File: src/rtl/instr_sequencer.sv
// Purpose : steps a 16x9 program memory out to a processor as Run/DIN instruction
//           issues, waits for Done after each, handles move-immediate pairs and timeouts.
// Ports   : Clock/Resetn; prog_we/prog_addr/prog_data load memory while idle;
//           Start/Len launch a run; Done/Bus come back from the processor;
//           DIN/Run feed the processor; Busy/Finish/Err/Result report status.
module instr_sequencer #(
   parameter logic [2:0] MVI_OP  = 3'b011,
   parameter int         TIMEOUT = 8
) (
   input  logic       Clock,
   input  logic       Resetn,
   input  logic       prog_we,
   input  logic [3:0] prog_addr,
   input  logic [8:0] prog_data,
   input  logic       Start,
   input  logic [4:0] Len,
   input  logic       Done,
   input  logic [8:0] Bus,
   output logic [8:0] DIN,
   output logic       Run,
   output logic       Busy,
   output logic       Finish,
   output logic       Err,
   output logic [8:0] Result
);

   localparam int CW = $clog2(TIMEOUT + 1);

   typedef enum logic [2:0] {IDLE, FETCH, IMM, WAIT, DONE_ST} state_t;

   state_t        state;
   logic [8:0]    mem [16];
   logic [4:0]    pc;
   logic [4:0]    len_q;
   logic [CW-1:0] wait_cnt;

   logic [4:0]    pc_adv;     // PC after the current IMM/WAIT completes
   logic [3:0]    imm_idx;    // address of the immediate operand
   logic [8:0]    word_pc;
   logic [2:0]    adv_op;
   logic          len_ok;
   logic          first_bad;  // first word is MVI but the program has no room for its operand
   logic          adv_bad;    // the word about to be fetched is MVI with no operand left

   always_comb begin
      pc_adv    = (state == IMM) ? pc + 5'd2 : pc + 5'd1;
      imm_idx   = pc[3:0] + 4'd1;
      word_pc   = mem[pc[3:0]];
      adv_op    = mem[pc_adv[3:0]][8:6];
      len_ok    = (Len != 5'd0) && (Len <= 5'd16);
      first_bad = (mem[0][8:6] == MVI_OP) && (Len == 5'd1);
      adv_bad   = (adv_op == MVI_OP) && (pc_adv == len_q - 5'd1);
   end

   // Combinational read from registered state/PC; zero whenever nothing is being issued.
   always_comb begin
      DIN = 9'h000;
      case (state)
         FETCH:   DIN = word_pc;
         IMM:     DIN = mem[imm_idx];
         WAIT:    DIN = word_pc;
         default: DIN = 9'h000;
      endcase
   end

   // Program store survives reset; locked while a program is running.
   always_ff @(posedge Clock) begin
      if (prog_we && !Busy) begin
         mem[prog_addr] <= prog_data;
      end
   end

   // Run is registered, so the "no Run on a dangling MVI" decision is taken
   // on the edge that enters FETCH, using the word that FETCH will present.
   always_ff @(posedge Clock or negedge Resetn) begin
      if (!Resetn) begin
         state    <= IDLE;
         pc       <= 5'd0;
         len_q    <= 5'd0;
         wait_cnt <= '0;
         Run      <= 1'b0;
         Busy     <= 1'b0;
         Finish   <= 1'b0;
         Err      <= 1'b0;
         Result   <= 9'h000;
      end else begin
         Run    <= 1'b0;
         Finish <= 1'b0;
         case (state)
            IDLE: begin
               if (Start) begin
                  if (len_ok) begin
                     Err      <= 1'b0;
                     pc       <= 5'd0;
                     len_q    <= Len;
                     wait_cnt <= '0;
                     Busy     <= 1'b1;
                     Run      <= !first_bad;
                     state    <= FETCH;
                  end else begin
                     Err <= 1'b1;
                  end
               end
            end
            FETCH: begin
               if (word_pc[8:6] == MVI_OP) begin
                  if (pc == len_q - 5'd1) begin
                     Err   <= 1'b1;
                     Busy  <= 1'b0;
                     state <= IDLE;
                  end else begin
                     state <= IMM;
                  end
               end else begin
                  state <= WAIT;
               end
            end
            IMM, WAIT: begin
               if (Done) begin
                  Result   <= Bus;
                  pc       <= pc_adv;
                  wait_cnt <= '0;
                  // Completion is tested on the new PC before memory is read again.
                  if (pc_adv >= len_q) begin
                     Finish <= 1'b1;
                     state  <= DONE_ST;
                  end else begin
                     Run   <= !adv_bad;
                     state <= FETCH;
                  end
               end else if (wait_cnt == CW'(TIMEOUT - 1)) begin
                  // This cycle brings the count to TIMEOUT: abandon without Finish.
                  Err      <= 1'b1;
                  Busy     <= 1'b0;
                  wait_cnt <= '0;
                  state    <= IDLE;
               end else begin
                  wait_cnt <= wait_cnt + CW'(1);
               end
            end
            DONE_ST: begin
               Busy  <= 1'b0;
               state <= IDLE;
            end
            default: begin
               Busy  <= 1'b0;
               state <= IDLE;
            end
         endcase
      end
   end

endmodule

File: config.mk
export PLATFORM = asap7
export DESIGN_NAME = instr_sequencer
export DESIGN_NICKNAME = d
export VERILOG_FILES = /design/src/rtl/instr_sequencer.sv
export SDC_FILE = /design/constraint.sdc
export NUM_CORES = 1
export LEC_CHECK = 0
export BUFFER_PORTS_ARGS = -buffer_cell BUFx4_ASAP7_75t_R
export CORE_MARGIN = 2
export CORE_UTILIZATION = 55
export CORNER = WC
export DETAILED_ROUTE_END_ITERATION = 7
export MAX_ROUTING_LAYER = M5
export PLACE_DENSITY = 0.8
export SKIP_LAST_GASP = 1
export SYNTH_ARGS = -nofsm -noshare
export SYNTH_HDL_FRONTEND = slang
export SYNTH_SLANG_ARGS = --single-unit
File: constraint.sdc
# times in ps, capacitances in fF
create_clock -name Clock -period 660 [get_ports Clock]
set_clock_uncertainty 10 [all_clocks]
set_input_delay 132 -clock Clock [delete_from_list [all_inputs] [get_ports Clock]]
set_output_delay 132 -clock Clock [all_outputs]
set_load 2 [all_outputs]
==> summary.txt, run 1 <==
Logic synthesis
  – Mapped Cells: 1228
  – Yosys cell types: 43
  – Synth Flop Type: DFFHQNx1
  – Synth top area share: 0.2796
  – Asr flop ratio synth: 0.1724
  – Largest cells by area after synthesis: DFFHQNx1, AO21x1, NAND2x1
  – Largest area contributor in the synthesized netlist: DFFHQNx1
  – Netlist Area Pre-Place: 150.2 µm²
  – Avg Inst Size Synth: 0.1223 µm²
  – Seq/Total Area, Yosys: 0.3554
  – Post-synth top cells: AO21x1, NAND2x1, DFFHQNx1
  – Most frequent cell after synthesis: AO21x1
  – Yosys reg bits: 174
  – Yosys Warn Count: 1

Floorplan
  – Die area: 421.2 µm²
  – Core Region: 266.8 µm²
  – Effective utilization at floorplan: 0.5628
  – Std-Cell Rows: 60
  – Die H: 20.52 µm
  – Die X: 20.52 µm
  – I/O pins: 54

Route
  – Pre-Repair DR Iteration Count: 6
  – WL/cell: 2.581 µm
  – Vias: 11770
  – DRC errors left: 0
  – Routed Antenna Nets: 0
  – Vias per cell: 8.294
  – 1st-iter DRT viols: 459
  – Total Routed Length: 3662 µm

STA
  – Final setup violating endpoints: 9
  – RSZ-0062 raised after global routing: true
  – Max transition margin: 0.08750
  – Final period utilization: 1.175
  – Worst Tran Pin Value: 292.0 ps
  – Fmax: 1289 MHz
  – Hold Slack: 8.087 ps
  – Setup TNS: -994.7 ps
  – Final Critical Period: 775.8 ps
  – Final Hold Vio Count: 0
  – Final setup margin: -115.8 ps
  – Pins Over Slew Limit: 0

Worst setup path
  – Worst EP arrival: 634 ps
  – Crit-path slowest cell: DFFASRHQNx1
  – WS Path Type: flop to output port
  – Most frequent cell on the critical path: BUFx6f
  – Startpoint types: flop
  – Crit-path cells: BUFx6f, BUFx6f, NAND2x2, BUFx6f, OA22x2, OA211x2, OR3x1, NAND2x1, AO32x1, BUFx6f
  – WP buf/inv: 4
  – Worst setup EP type: output port
  – Max incr delay on CP: 111 ps
  – WP data required: 518 ps
  – Crit Path Max Fanout: 8
  – Top Family by Delay on Critical Path: buffers and inverters

CTS
  – CTS tree: done
  – Root buffer cell: BUFx4
  – Worst-path clk slew: 29 ps
  – Worst-Skew Late Latency: 131 ps
  – # clock sinks: 174
  – Number of H-tree levels: 4
  – Maximum clock path buffer count: 2
  – CTS Buf Count: 17

Placement
  – IO Port Bufs: 53
  – HPWL Detailed: 2513 µm
  – Placed cell count: 1367
  – RePlAce Congestion: 0.6766
  – Pre-CTS setup slack: 11.51 ps

Pwr
  – Leakage: 1889 nW
  – Worst vdd rail ir drop: 4.700 mV
  – Pwr dens: 10330 mW/mm²

Finish
  – Antenna diode count: 0
  – Final Instance Count excl. Fillers: 1419
  – Area Overhead vs Synth: 11.62%
  – Final net count: 1318
  – Share of layout cells above drive strength 1: 0.3341

Global routing
  – Gr ovfl total: 0
  – Vias in the first global route: 9951
  – Global-route wire length before repair: 5514 µm
  – GRT Overall Usage: 0.1301
  – Largest net degree at the start of global routing: 55

Outcome
  – Failing checks: setup timing
  – Status: finished with violations

Min path
  – Hold Crit Class: input port to async pin

Job
  – Max-Cap Viols: 0
worst reg2reg max path: stages (launching register included):
cell and delay [ps]:
DFFASRHQNx1 111, BUFx6f 57, INVx8 25, BUFx2 38, OA211x2 75, OA33x2 68, OA22x2 42, OR5x1 67
OA22x2 47, AO21x1 42, AOI22x1 24
layout make-up:
type	instances	area, µm²
well taps	120	3.499
flip-flops and latches	174	53.36
repair buffers	114	12.61
fillers	1342	99.20
clock inverters	14	4.082
clock buffers	18	3.805
tie cells	30	1.312
multi-input cells	841	84.08
inverters	108	4.855
cells in the final DEF (no fill, tap or decap), types with 9 or more instances in the layout:
cell           n
AO21x1       164
NAND2x1      153
DFFHQNx1     144
INVx1        105
OA211x2      101
OA21x2        96
NOR2x1        85
BUFx4         46
OR3x1         40
AND2x2        39
AND3x1        36
DFFASRHQNx1   30
TIEHIx1       30
BUFx2         28
BUFx6f        22
OAI22x1       17
BUFx10        17
AO32x1        16
XNOR2x2       10
OA22x2         9
OR5x1          9
sequential cells by signal, summed over array words and instances, names as in the netlist:
name,count
Busy,1
Err,1
Finish,1
Result,9
Run,1
len_q,5
mem,144
pc,5
state,3
wait_cnt,4
path summary, 6_finish.rpt:
check / depth (start not counted) / slack, ps / start / end
worst min-delay path: 1 / 8 / Resetn / Result[7]$_DFFE_PN0P_
min in group Clock: 2 / 35 / Len[3] / len_q[3]$_DFFE_PN0P_
max in group asynchronous: 1 / 586 / Resetn / pc[1]$_DFFE_PN0P_
worst min register to register: 1 / 83 / wait_cnt[0]$_DFFE_PN0P_ / wait_cnt[0]$_DFFE_PN0P_
worst max register to register: 10 / 21 / pc[1]$_DFFE_PN0P_ / Run$_DFF_PN0_
worst max-delay path: 10 / -116 / pc[1]$_DFFE_PN0P_ / DIN[7]
cell families after synthesis:
family,synth area share
buffers and inverters,0.08612
other,0.0002913
flip-flops,0.3554
AO/OA/AOI/OAI,0.3102
XOR/XNOR,0.01602
AND/OR/NAND/NOR,0.2320
metrics by stage:
stage                 util  power, mW  area (µm²)
global route        0.6282      1.778       167.6
global placement    0.5844      1.430       155.9
finish              0.6282      1.731       167.6
detailed placement  0.5844      1.436       155.9
floorplan                -      1.297       151.4
CTS                 0.6266      1.711       167.2
power by group:
group          switching, mW  internal [mW]
Clock                  0.119          0.112
Sequential             0.121          0.439
Combinational          0.415          0.523
Total                  0.655           1.07
per-layer routing:
layer / GRT usage / wire length (µm)
M7: - / 0
M6: - / 0
M4: 0.03397 / 578
M3: 0.1843 / 1640
M2: 0.2501 / 1355
M5: 0.02076 / 87
repair_timing:
item                       4_1_cts  5_1_grt
resized for setup               56        8
hold buffers                     0        0
pin swaps                       13        4
gates cloned                     3        1
setup endpoints to repair        9       11
setup buffers                   15        1
Power figures use the tool's default switching activity.
==> run 2: changes to the inputs <==
CTS_BUF_LIST = BUFx8_ASAP7_75t_R   (was not set)
PLACE_DENSITY = 0.78   (was 0.8)
clock period = 890 ps   (was 660 ps; I/O delays follow)
==> run 2 against run 1 <==
  * The run now ends clean
  * Sequential cell count did not move
  * Highest routed layer unchanged
  * Critical path depth rose by 1
  * Die area did not move
  * First-iteration DRC count fell by 10%
  * Total power fell by 30%
  * Clock power fell by 32%
  * Final area fell by 3.3%
==> summary.txt, run 2 (synthesized netlist as in run 1, its figures left out) <==
Outcome
  – Status: completed

Route
  – Pre-Repair DR Iteration Count: 4 (-2)
  – Total Routed Length: 3473 µm (-5.2%)
  – Routed Antenna Nets: 0 (unchanged)
  – Vias: 11450 (-2.8%)
  – Vias per cell: 8.275 (-0.22%)
  – WL/cell: 2.511 µm (-2.7%)
  – 1st-iter DRT viols: 411 (-10%)
  – DRC errors left: 0 (unchanged)

Min path
  – Worst Hold Depth: 1
  – Hold Crit Class: flop to flop
  – Hold path start: wait_cnt[0]$_DFFE_PN0P_
  – Hold Path Sink: wait_cnt[0]$_DFFE_PN0P_

Pwr
  – Comb pwr share: 0.531 (-0.012)
  – Pwr dens: 7499 mW/mm² (-27%)
  – Net Sw Frac: 0.3871 (+0.008834)
  – Clock power frac: 0.128 (-0.005)
  – Net load switching power: 0.4707 mW (-28%)
  – Leakage: 1747 nW (-7.5%)
  – Pint: 0.7436 mW (-31%)
  – Sequential share of power: 0.341 (+0.017)
  – Worst vdd rail ir drop: 3.787 mV (-19%)

Placement
  – Pre-CTS setup slack: 98.69 ps (+87.18 ps)
  – Placed cell count: 1349 (-1.3%)
  – IO Port Bufs: 53 (unchanged)
  – RePlAce Congestion: 0.6705 (-0.90%)
  – HPWL Detailed: 2457 µm (-2.2%)

Finish
  – FF/Latch Area: 53.36 µm² (unchanged)
  – Fillers: 1415 (+5.4%)
  – Share of layout cells above drive strength 1: 0.3127 (-0.02136)
  – Largest regs: mem (144), Result (9)
  – Final net count: 1282 (-2.7%)
  – Largest reg by FF count: mem
  – Final Util: 0.6077 (-0.02049)
  – Max FFs per register: 144 (unchanged)
  – Final Instance Count excl. Fillers: 1383 (-2.5%)
  – Antenna diode count: 0 (unchanged)
  – Area Overhead vs Synth: 7.982%
  – Most common cell after layout, fill and taps aside: AO21x1
  – Multi-input gate area: 83.82 µm² (-0.31%)
  – Most frequent cells in the layout: AO21x1, NAND2x1, DFFHQNx1, INVx1, OA211x2

Worst setup path
  – Crit-path slowest cell: BUFx2
  – Reg-to-Reg Start: pc[1]$_DFFE_PN0P_
  – R2r endpoint: Run$_DFF_PN0_
  – WP data required: 702 ps (+184 ps)
  – Reg-to-reg setup timing slack: 187 ps (+166 ps)
  – Crit Path Max Fanout: 31 (+23)
  – FF-to-FF path depth: 10 (unchanged)
  – Worst EP arrival: 667 ps (+33 ps)
  – Max incr delay on CP: 106 ps (-5 ps)
  – Worst setup EP type: output port
  – Crit-path cells: BUFx6f, INVx3, BUFx2, NAND2x1, OA211x2, AO21x1, OA211x2, AO21x1, AOI22x1, INVx1, BUFx4
  – Startpoint types: flop
  – WS Path Type: flop to output port

Floorplan
  – Die H: 20.52 µm (unchanged)
  – Core Region: 266.8 µm² (unchanged)
  – Effective utilization at floorplan: 0.5628 (unchanged)
  – Die X: 20.52 µm (unchanged)
  – I/O pins: 54 (unchanged)
  – Std-Cell Rows: 60 (unchanged)
  – Die area: 421.2 µm² (unchanged)

STA
  – RSZ-0062 raised after global routing: false
  – Fmax: 1169 MHz
  – Setup TNS: 0 ps (+994.7 ps)
  – Final setup violating endpoints: 0 (-9)
  – Worst Tran Pin Value: 260.7 ps (-31.32 ps)
  – Pins Over Slew Limit: 0 (unchanged)
  – Final Hold Vio Count: 0 (unchanged)
  – Final Critical Period: 855.1 ps
  – Final setup margin: 34.85 ps (+150.7 ps)
  – Final period utilization: 0.9608
  – Max transition margin: 0.1854 (+0.09787)
  – Hold Slack: 81.69 ps (+73.61 ps)

Global routing
  – Largest net degree at the start of global routing: 58 (+5.5%)
  – Global-route wire length before repair: 5267 µm (-4.5%)
  – Vias in the first global route: 9782 (-1.7%)
  – Gr ovfl total: 0 (unchanged)
  – GRT Overall Usage: 0.1238 (-0.006303)

Job
  – Max-Cap Viols: 0 (unchanged)

CTS
  – CTS Buf Count: 17 (unchanged)
  – Worst-path clk slew: 32 ps (+3 ps)
  – Root buffer cell: BUFx8
  – Worst-Skew Late Latency: 97 ps (-34 ps)
  – Number of H-tree levels: 4 (unchanged)
  – Maximum clock path buffer count: 2 (unchanged)
  – CTS tree: done
  – # clock sinks: 174 (unchanged)
run 2: changes by cell type in the layout (fill, tap and decap cells not counted), sizes merged:
cell | previous run | this run
INV | 111 | 110
CKINVDC | 11 | 13
BUF | 132 | 95
run 2: how the worst max path moves through the flow:
stage | cells past startpoint | slack (ps) | end | from
finish | 11 | 35 | DIN[6] | pc[1]$_DFFE_PN0P_
global route | 10 | 13 | DIN[7] | pc[1]$_DFFE_PN0P_
CTS | 9 | 7 | DIN[7] | pc[1]$_DFFE_PN0P_
detailed placement | 9 | 99 | DIN[3] | pc[1]$_DFFE_PN0P_
global placement | 9 | 104 | DIN[3] | pc[1]$_DFFE_PN0P_
floorplan | 11 | 189 | DIN[4] | pc[1]$_DFFE_PN0P_
run 2: area by class of cell:
class	instances	share of cell area
multi-input cells	841	0.5170
flip-flops and latches	174	0.3291
repair buffers	78	0.04631
clock inverters	15	0.03012
inverters	108	0.02949
well taps	120	0.02158
clock buffers	17	0.01834
tie cells	30	0.008093
run 2: layer usage:
metal	vias to the layer above	track usage	wire, µm
M1	4261	-	-
M2	6220	0.2490	1383
M3	882	0.1784	1576
M4	82	0.02213	458
M5	0	0.01381	55
M6	0	-	0
M7	-	-	0
run 2: repair_timing:
item	4_1_cts	5_1_grt
pin swaps	0	0
gates cloned	0	0
resized for setup	2	3
setup buffers	0	2
endpoints found under the setup margin	3	9
hold buffers	0	0
run 2: worst max-delay path, delay by kind of cell, from the launching register on:
kind | cells | cell delay [ps]
AOI/OAI and AO/OA | 5 | 214
buffers and inverters | 5 | 223
DFF | 1 | 102
and+or+nand+nor | 1 | 27
run 2: power groups by stage:
stage                     sequential [mW]  clock, mW  combinational, mW
after floorplan                     0.402          0              0.560
after global placement              0.421          0              0.625
after detailed placement            0.421          0              0.631
after CTS                           0.415      0.156              0.635
after global routing                0.420      0.161              0.671
final                               0.415      0.156              0.645
run 2: stage by stage:
| stage | instance area [µm²] | power [mW] |
|---|---|---|
| after floorplan | 151.4 | 0.9623 |
| after global placement | 153.9 | 1.047 |
| after detailed placement | 153.9 | 1.052 |
| after CTS | 161.8 | 1.206 |
| after global routing | 162.1 | 1.252 |
| final | 162.1 | 1.216 |
==> run 3: changes to the inputs <==
CORE_UTILIZATION = 27   (was 55)
PLACE_DENSITY = 0.47   (was 0.78)
==> run 3 against run 2 <==
  * Sequential power about the same
  * Critical path type unchanged
  * Wire length up 20%
  * Non-clock buffer count up 4
  * Count of clock-buffer cells in the layout up 1
  * Largest power group unchanged
==> summary.txt, run 3 (synthesized netlist as in run 1, its figures left out) <==
Outcome
  – Status: completed

Min path
  – Hold Crit Class: input port to async pin

STA
  – Final setup margin: 37.03 ps (+2.178 ps)
  – Final setup violating endpoints: 0 (unchanged)
  – Setup TNS: 0 ps (unchanged)
  – Final Critical Period: 853.0 ps (-2.178 ps)
  – Final Hold Vio Count: 0 (unchanged)
  – Max transition margin: 0.1658 (-0.01960)
  – RSZ-0062 raised after global routing: false
  – Pins Over Slew Limit: 0 (unchanged)
  – Final period utilization: 0.9584 (-0.002447)
  – Worst Tran Pin Value: 267.0 ps (+6.272 ps)
  – Hold Slack: 80.47 ps (-1.221 ps)
  – Fmax: 1172 MHz (+0.25%)

Finish
  – Area Overhead vs Synth: 8.380%
  – Largest regs: mem (144), Result (9)
  – Max FFs per register: 144 (unchanged)
  – Antenna diode count: 0 (unchanged)
  – Most common cell after layout, fill and taps aside: AO21x1
  – Fillers: 2539 (+79%)
  – Final Util: 0.2984 (-0.3093)
  – Most frequent cells in the layout: AO21x1, NAND2x1, DFFHQNx1, INVx1, OA211x2
  – FF/Latch Area: 53.36 µm² (unchanged)
  – Final instance area: 162.7 µm² (+0.37%)
  – Share of layout cells above drive strength 1: 0.3157 (+0.002959)
  – Final net count: 1286 (+0.31%)
  – Multi-input gate area: 83.88 µm² (about the same)
  – Largest reg by FF count: mem

Worst setup path
  – WS Path Type: flop to output port
  – Worst EP arrival: 665 ps (-2 ps)
  – WP data required: 702 ps (about the same)
  – Startpoint types: flop
  – Reg-to-Reg Start: pc[1]$_DFFE_PN0P_
  – Crit Path Max Fanout: 17 (-45%)
  – Crit-path slowest cell: DFFASRHQNx1
  – FF-to-FF path depth: 9 (-1)
  – Reg-to-reg setup timing slack: 164 ps (-23 ps)
  – Max incr delay on CP: 119 ps (+13 ps)
  – Most frequent cell on the critical path: AO32x1
  – R2r endpoint: Run$_DFF_PN0_
  – Worst setup EP type: output port
  – Crit-path cells: BUFx3, INVx3, BUFx2, AO21x1, OA21x2, OAI21x1, AO22x1, AO32x1, AO32x1, BUFx4

Global routing
  – M2 Use GR: 0.1673 (-0.08171)
  – Grt peak-use layer: M2
  – Global-route wire length before repair: 6047 µm (+15%)
  – GR Util M4: 0.01970 (-0.002431)
  – Largest net degree at the start of global routing: 55 (-5.2%)
  – GRT Overall Usage: 0.08492 (-0.03889)
  – Grt M3 use: 0.1167 (-0.06174)
  – Vias in the first global route: 9592 (-1.9%)
  – Gr ovfl total: 0 (unchanged)

Pwr
  – Leakage: 1742 nW (-0.29%)
  – Net load switching power: 0.4710 mW (about the same)
  – Pint: 0.7428 mW (about the same)
  – Pwr dens: 7469 mW/mm² (-0.40%)
  – Sequential share of power: 0.343 (+0.002)
  – Comb pwr share: 0.537 (+0.006)
  – Net Sw Frac: 0.3875 (+0.0003932)
  – Clock power frac: 0.119 (-0.009)
  – Worst vdd rail ir drop: 1.682 mV (-56%)

CTS
  – Maximum clock path buffer count: 2 (unchanged)
  – CTS tree: done
  – Worst-Skew Late Latency: 100 ps (+3 ps)
  – CTS hold repair buffers: 0 (unchanged)
  – # clock sinks: 174 (unchanged)
  – Root buffer cell: BUFx8
  – CTS Buf Count: 17 (unchanged)
  – Number of H-tree levels: 4 (unchanged)
  – Worst-path clk slew: 30 ps (-3 ps)

Placement
  – IO Port Bufs: 53 (unchanged)
  – HPWL Detailed: 3008 µm (+22%)
  – RePlAce Congestion: 0.6318 (-5.8%)
  – Placed cell areas: 155.8 µm² (+1.2%)
  – Pre-CTS setup slack: 99.17 ps (+0.4776 ps)

Floorplan
  – Effective utilization at floorplan: 0.2753 (-0.2875)
  – Die area: 760.8 µm² (+81%)
  – Die H: 27.58 µm (+34%)
  – I/O pins: 54 (unchanged)
  – Std-Cell Rows: 86 (+43%)
  – Core Region: 545.4 µm² (+100%)
  – Die X: 27.58 µm (+34%)

Route
  – Vias: 11140 (-2.6%)
  – Routed Antenna Nets: 0 (unchanged)
  – DRC errors left: 0 (unchanged)
  – WL/cell: 2.899 µm (+15%)
  – Vias per cell: 7.744 (-6.4%)
  – Pre-Repair DR Iteration Count: 4 (unchanged)
  – 1st-iter DRT viols: 239 (-42%)
  – Total Routed Length: 4171 µm (+20%)

Job
  – Max-Cap Viols: 0 (unchanged)
## run 3: changes by cell type in the layout (fill, tap and decap cells not counted), sizes merged
cell	change
CKINVDC	-4
BUF	+5
INV	+3
## run 3: area by class of cell
| class | count | share of cell area |
|---|---|---|
| multi-input cells | 841 | 0.5154 |
| flip-flops and latches | 174 | 0.3279 |
| repair buffers | 82 | 0.04793 |
| well taps | 172 | 0.03082 |
| inverters | 108 | 0.02939 |
| clock inverters | 14 | 0.02114 |
| clock buffers | 18 | 0.01935 |
| tie cells | 30 | 0.008063 |
## run 3: per-stage QoR
stage                     power [mW]  cells
after floorplan               0.9623   1257
after global placement         1.073   1404
after detailed placement       1.072   1404
after CTS                      1.218   1438
after global routing           1.263   1439
final                          1.216   1439
## run 3: critical path, delay by kind of cell, from the launching register on
| family | cells | cell delay [ps] |
|---|---|---|
| DFF | 1 | 119 |
| buffers and inverters | 4 | 196 |
| AOI/OAI and AO/OA | 6 | 248 |
## run 3: worst max path at each step
stage	start	to	slack [ps]	cells after the start
3_5_place_dp	pc[1]$_DFFE_PN0P_	DIN[6]	99	10
6_report	pc[1]$_DFFE_PN0P_	DIN[3]	37	10
4_1_cts	pc[1]$_DFFE_PN0P_	DIN[7]	5	9
2_1_floorplan	pc[1]$_DFFE_PN0P_	DIN[4]	189	11
5_1_grt	pc[1]$_DFFE_PN0P_	DIN[7]	8	9
3_3_place_gp	pc[1]$_DFFE_PN0P_	DIN[6]	105	10
## run 3: repair_timing
item                       4_1_cts  5_1_grt
setup endpoints to repair        8        9
hold endpoints to repair         0        0
setup buffers                    2        1
resized for setup                2        1
## run 3: power by group through the flow
stage               Combinational, mW  Clock (mW)  Sequential (mW)
floorplan                       0.560           0            0.402
global placement                0.646           0            0.427
detailed placement              0.647           0            0.425
CTS                             0.653       0.148            0.417
global route                    0.686       0.154            0.424
finish                          0.653       0.145            0.417
## run 3: layer usage
| metal | share of wire | vias up | wire (µm) |
|---|---|---|---|
| M7 | 0 | - | 0 |
| M6 | 0 | 0 | 0 |
| M5 | 0.016 | 0 | 67 |
| M4 | 0.076 | 56 | 319 |
| M3 | 0.44 | 532 | 1827 |
| M2 | 0.47 | 6285 | 1956 |
| M1 | - | 4270 | - |
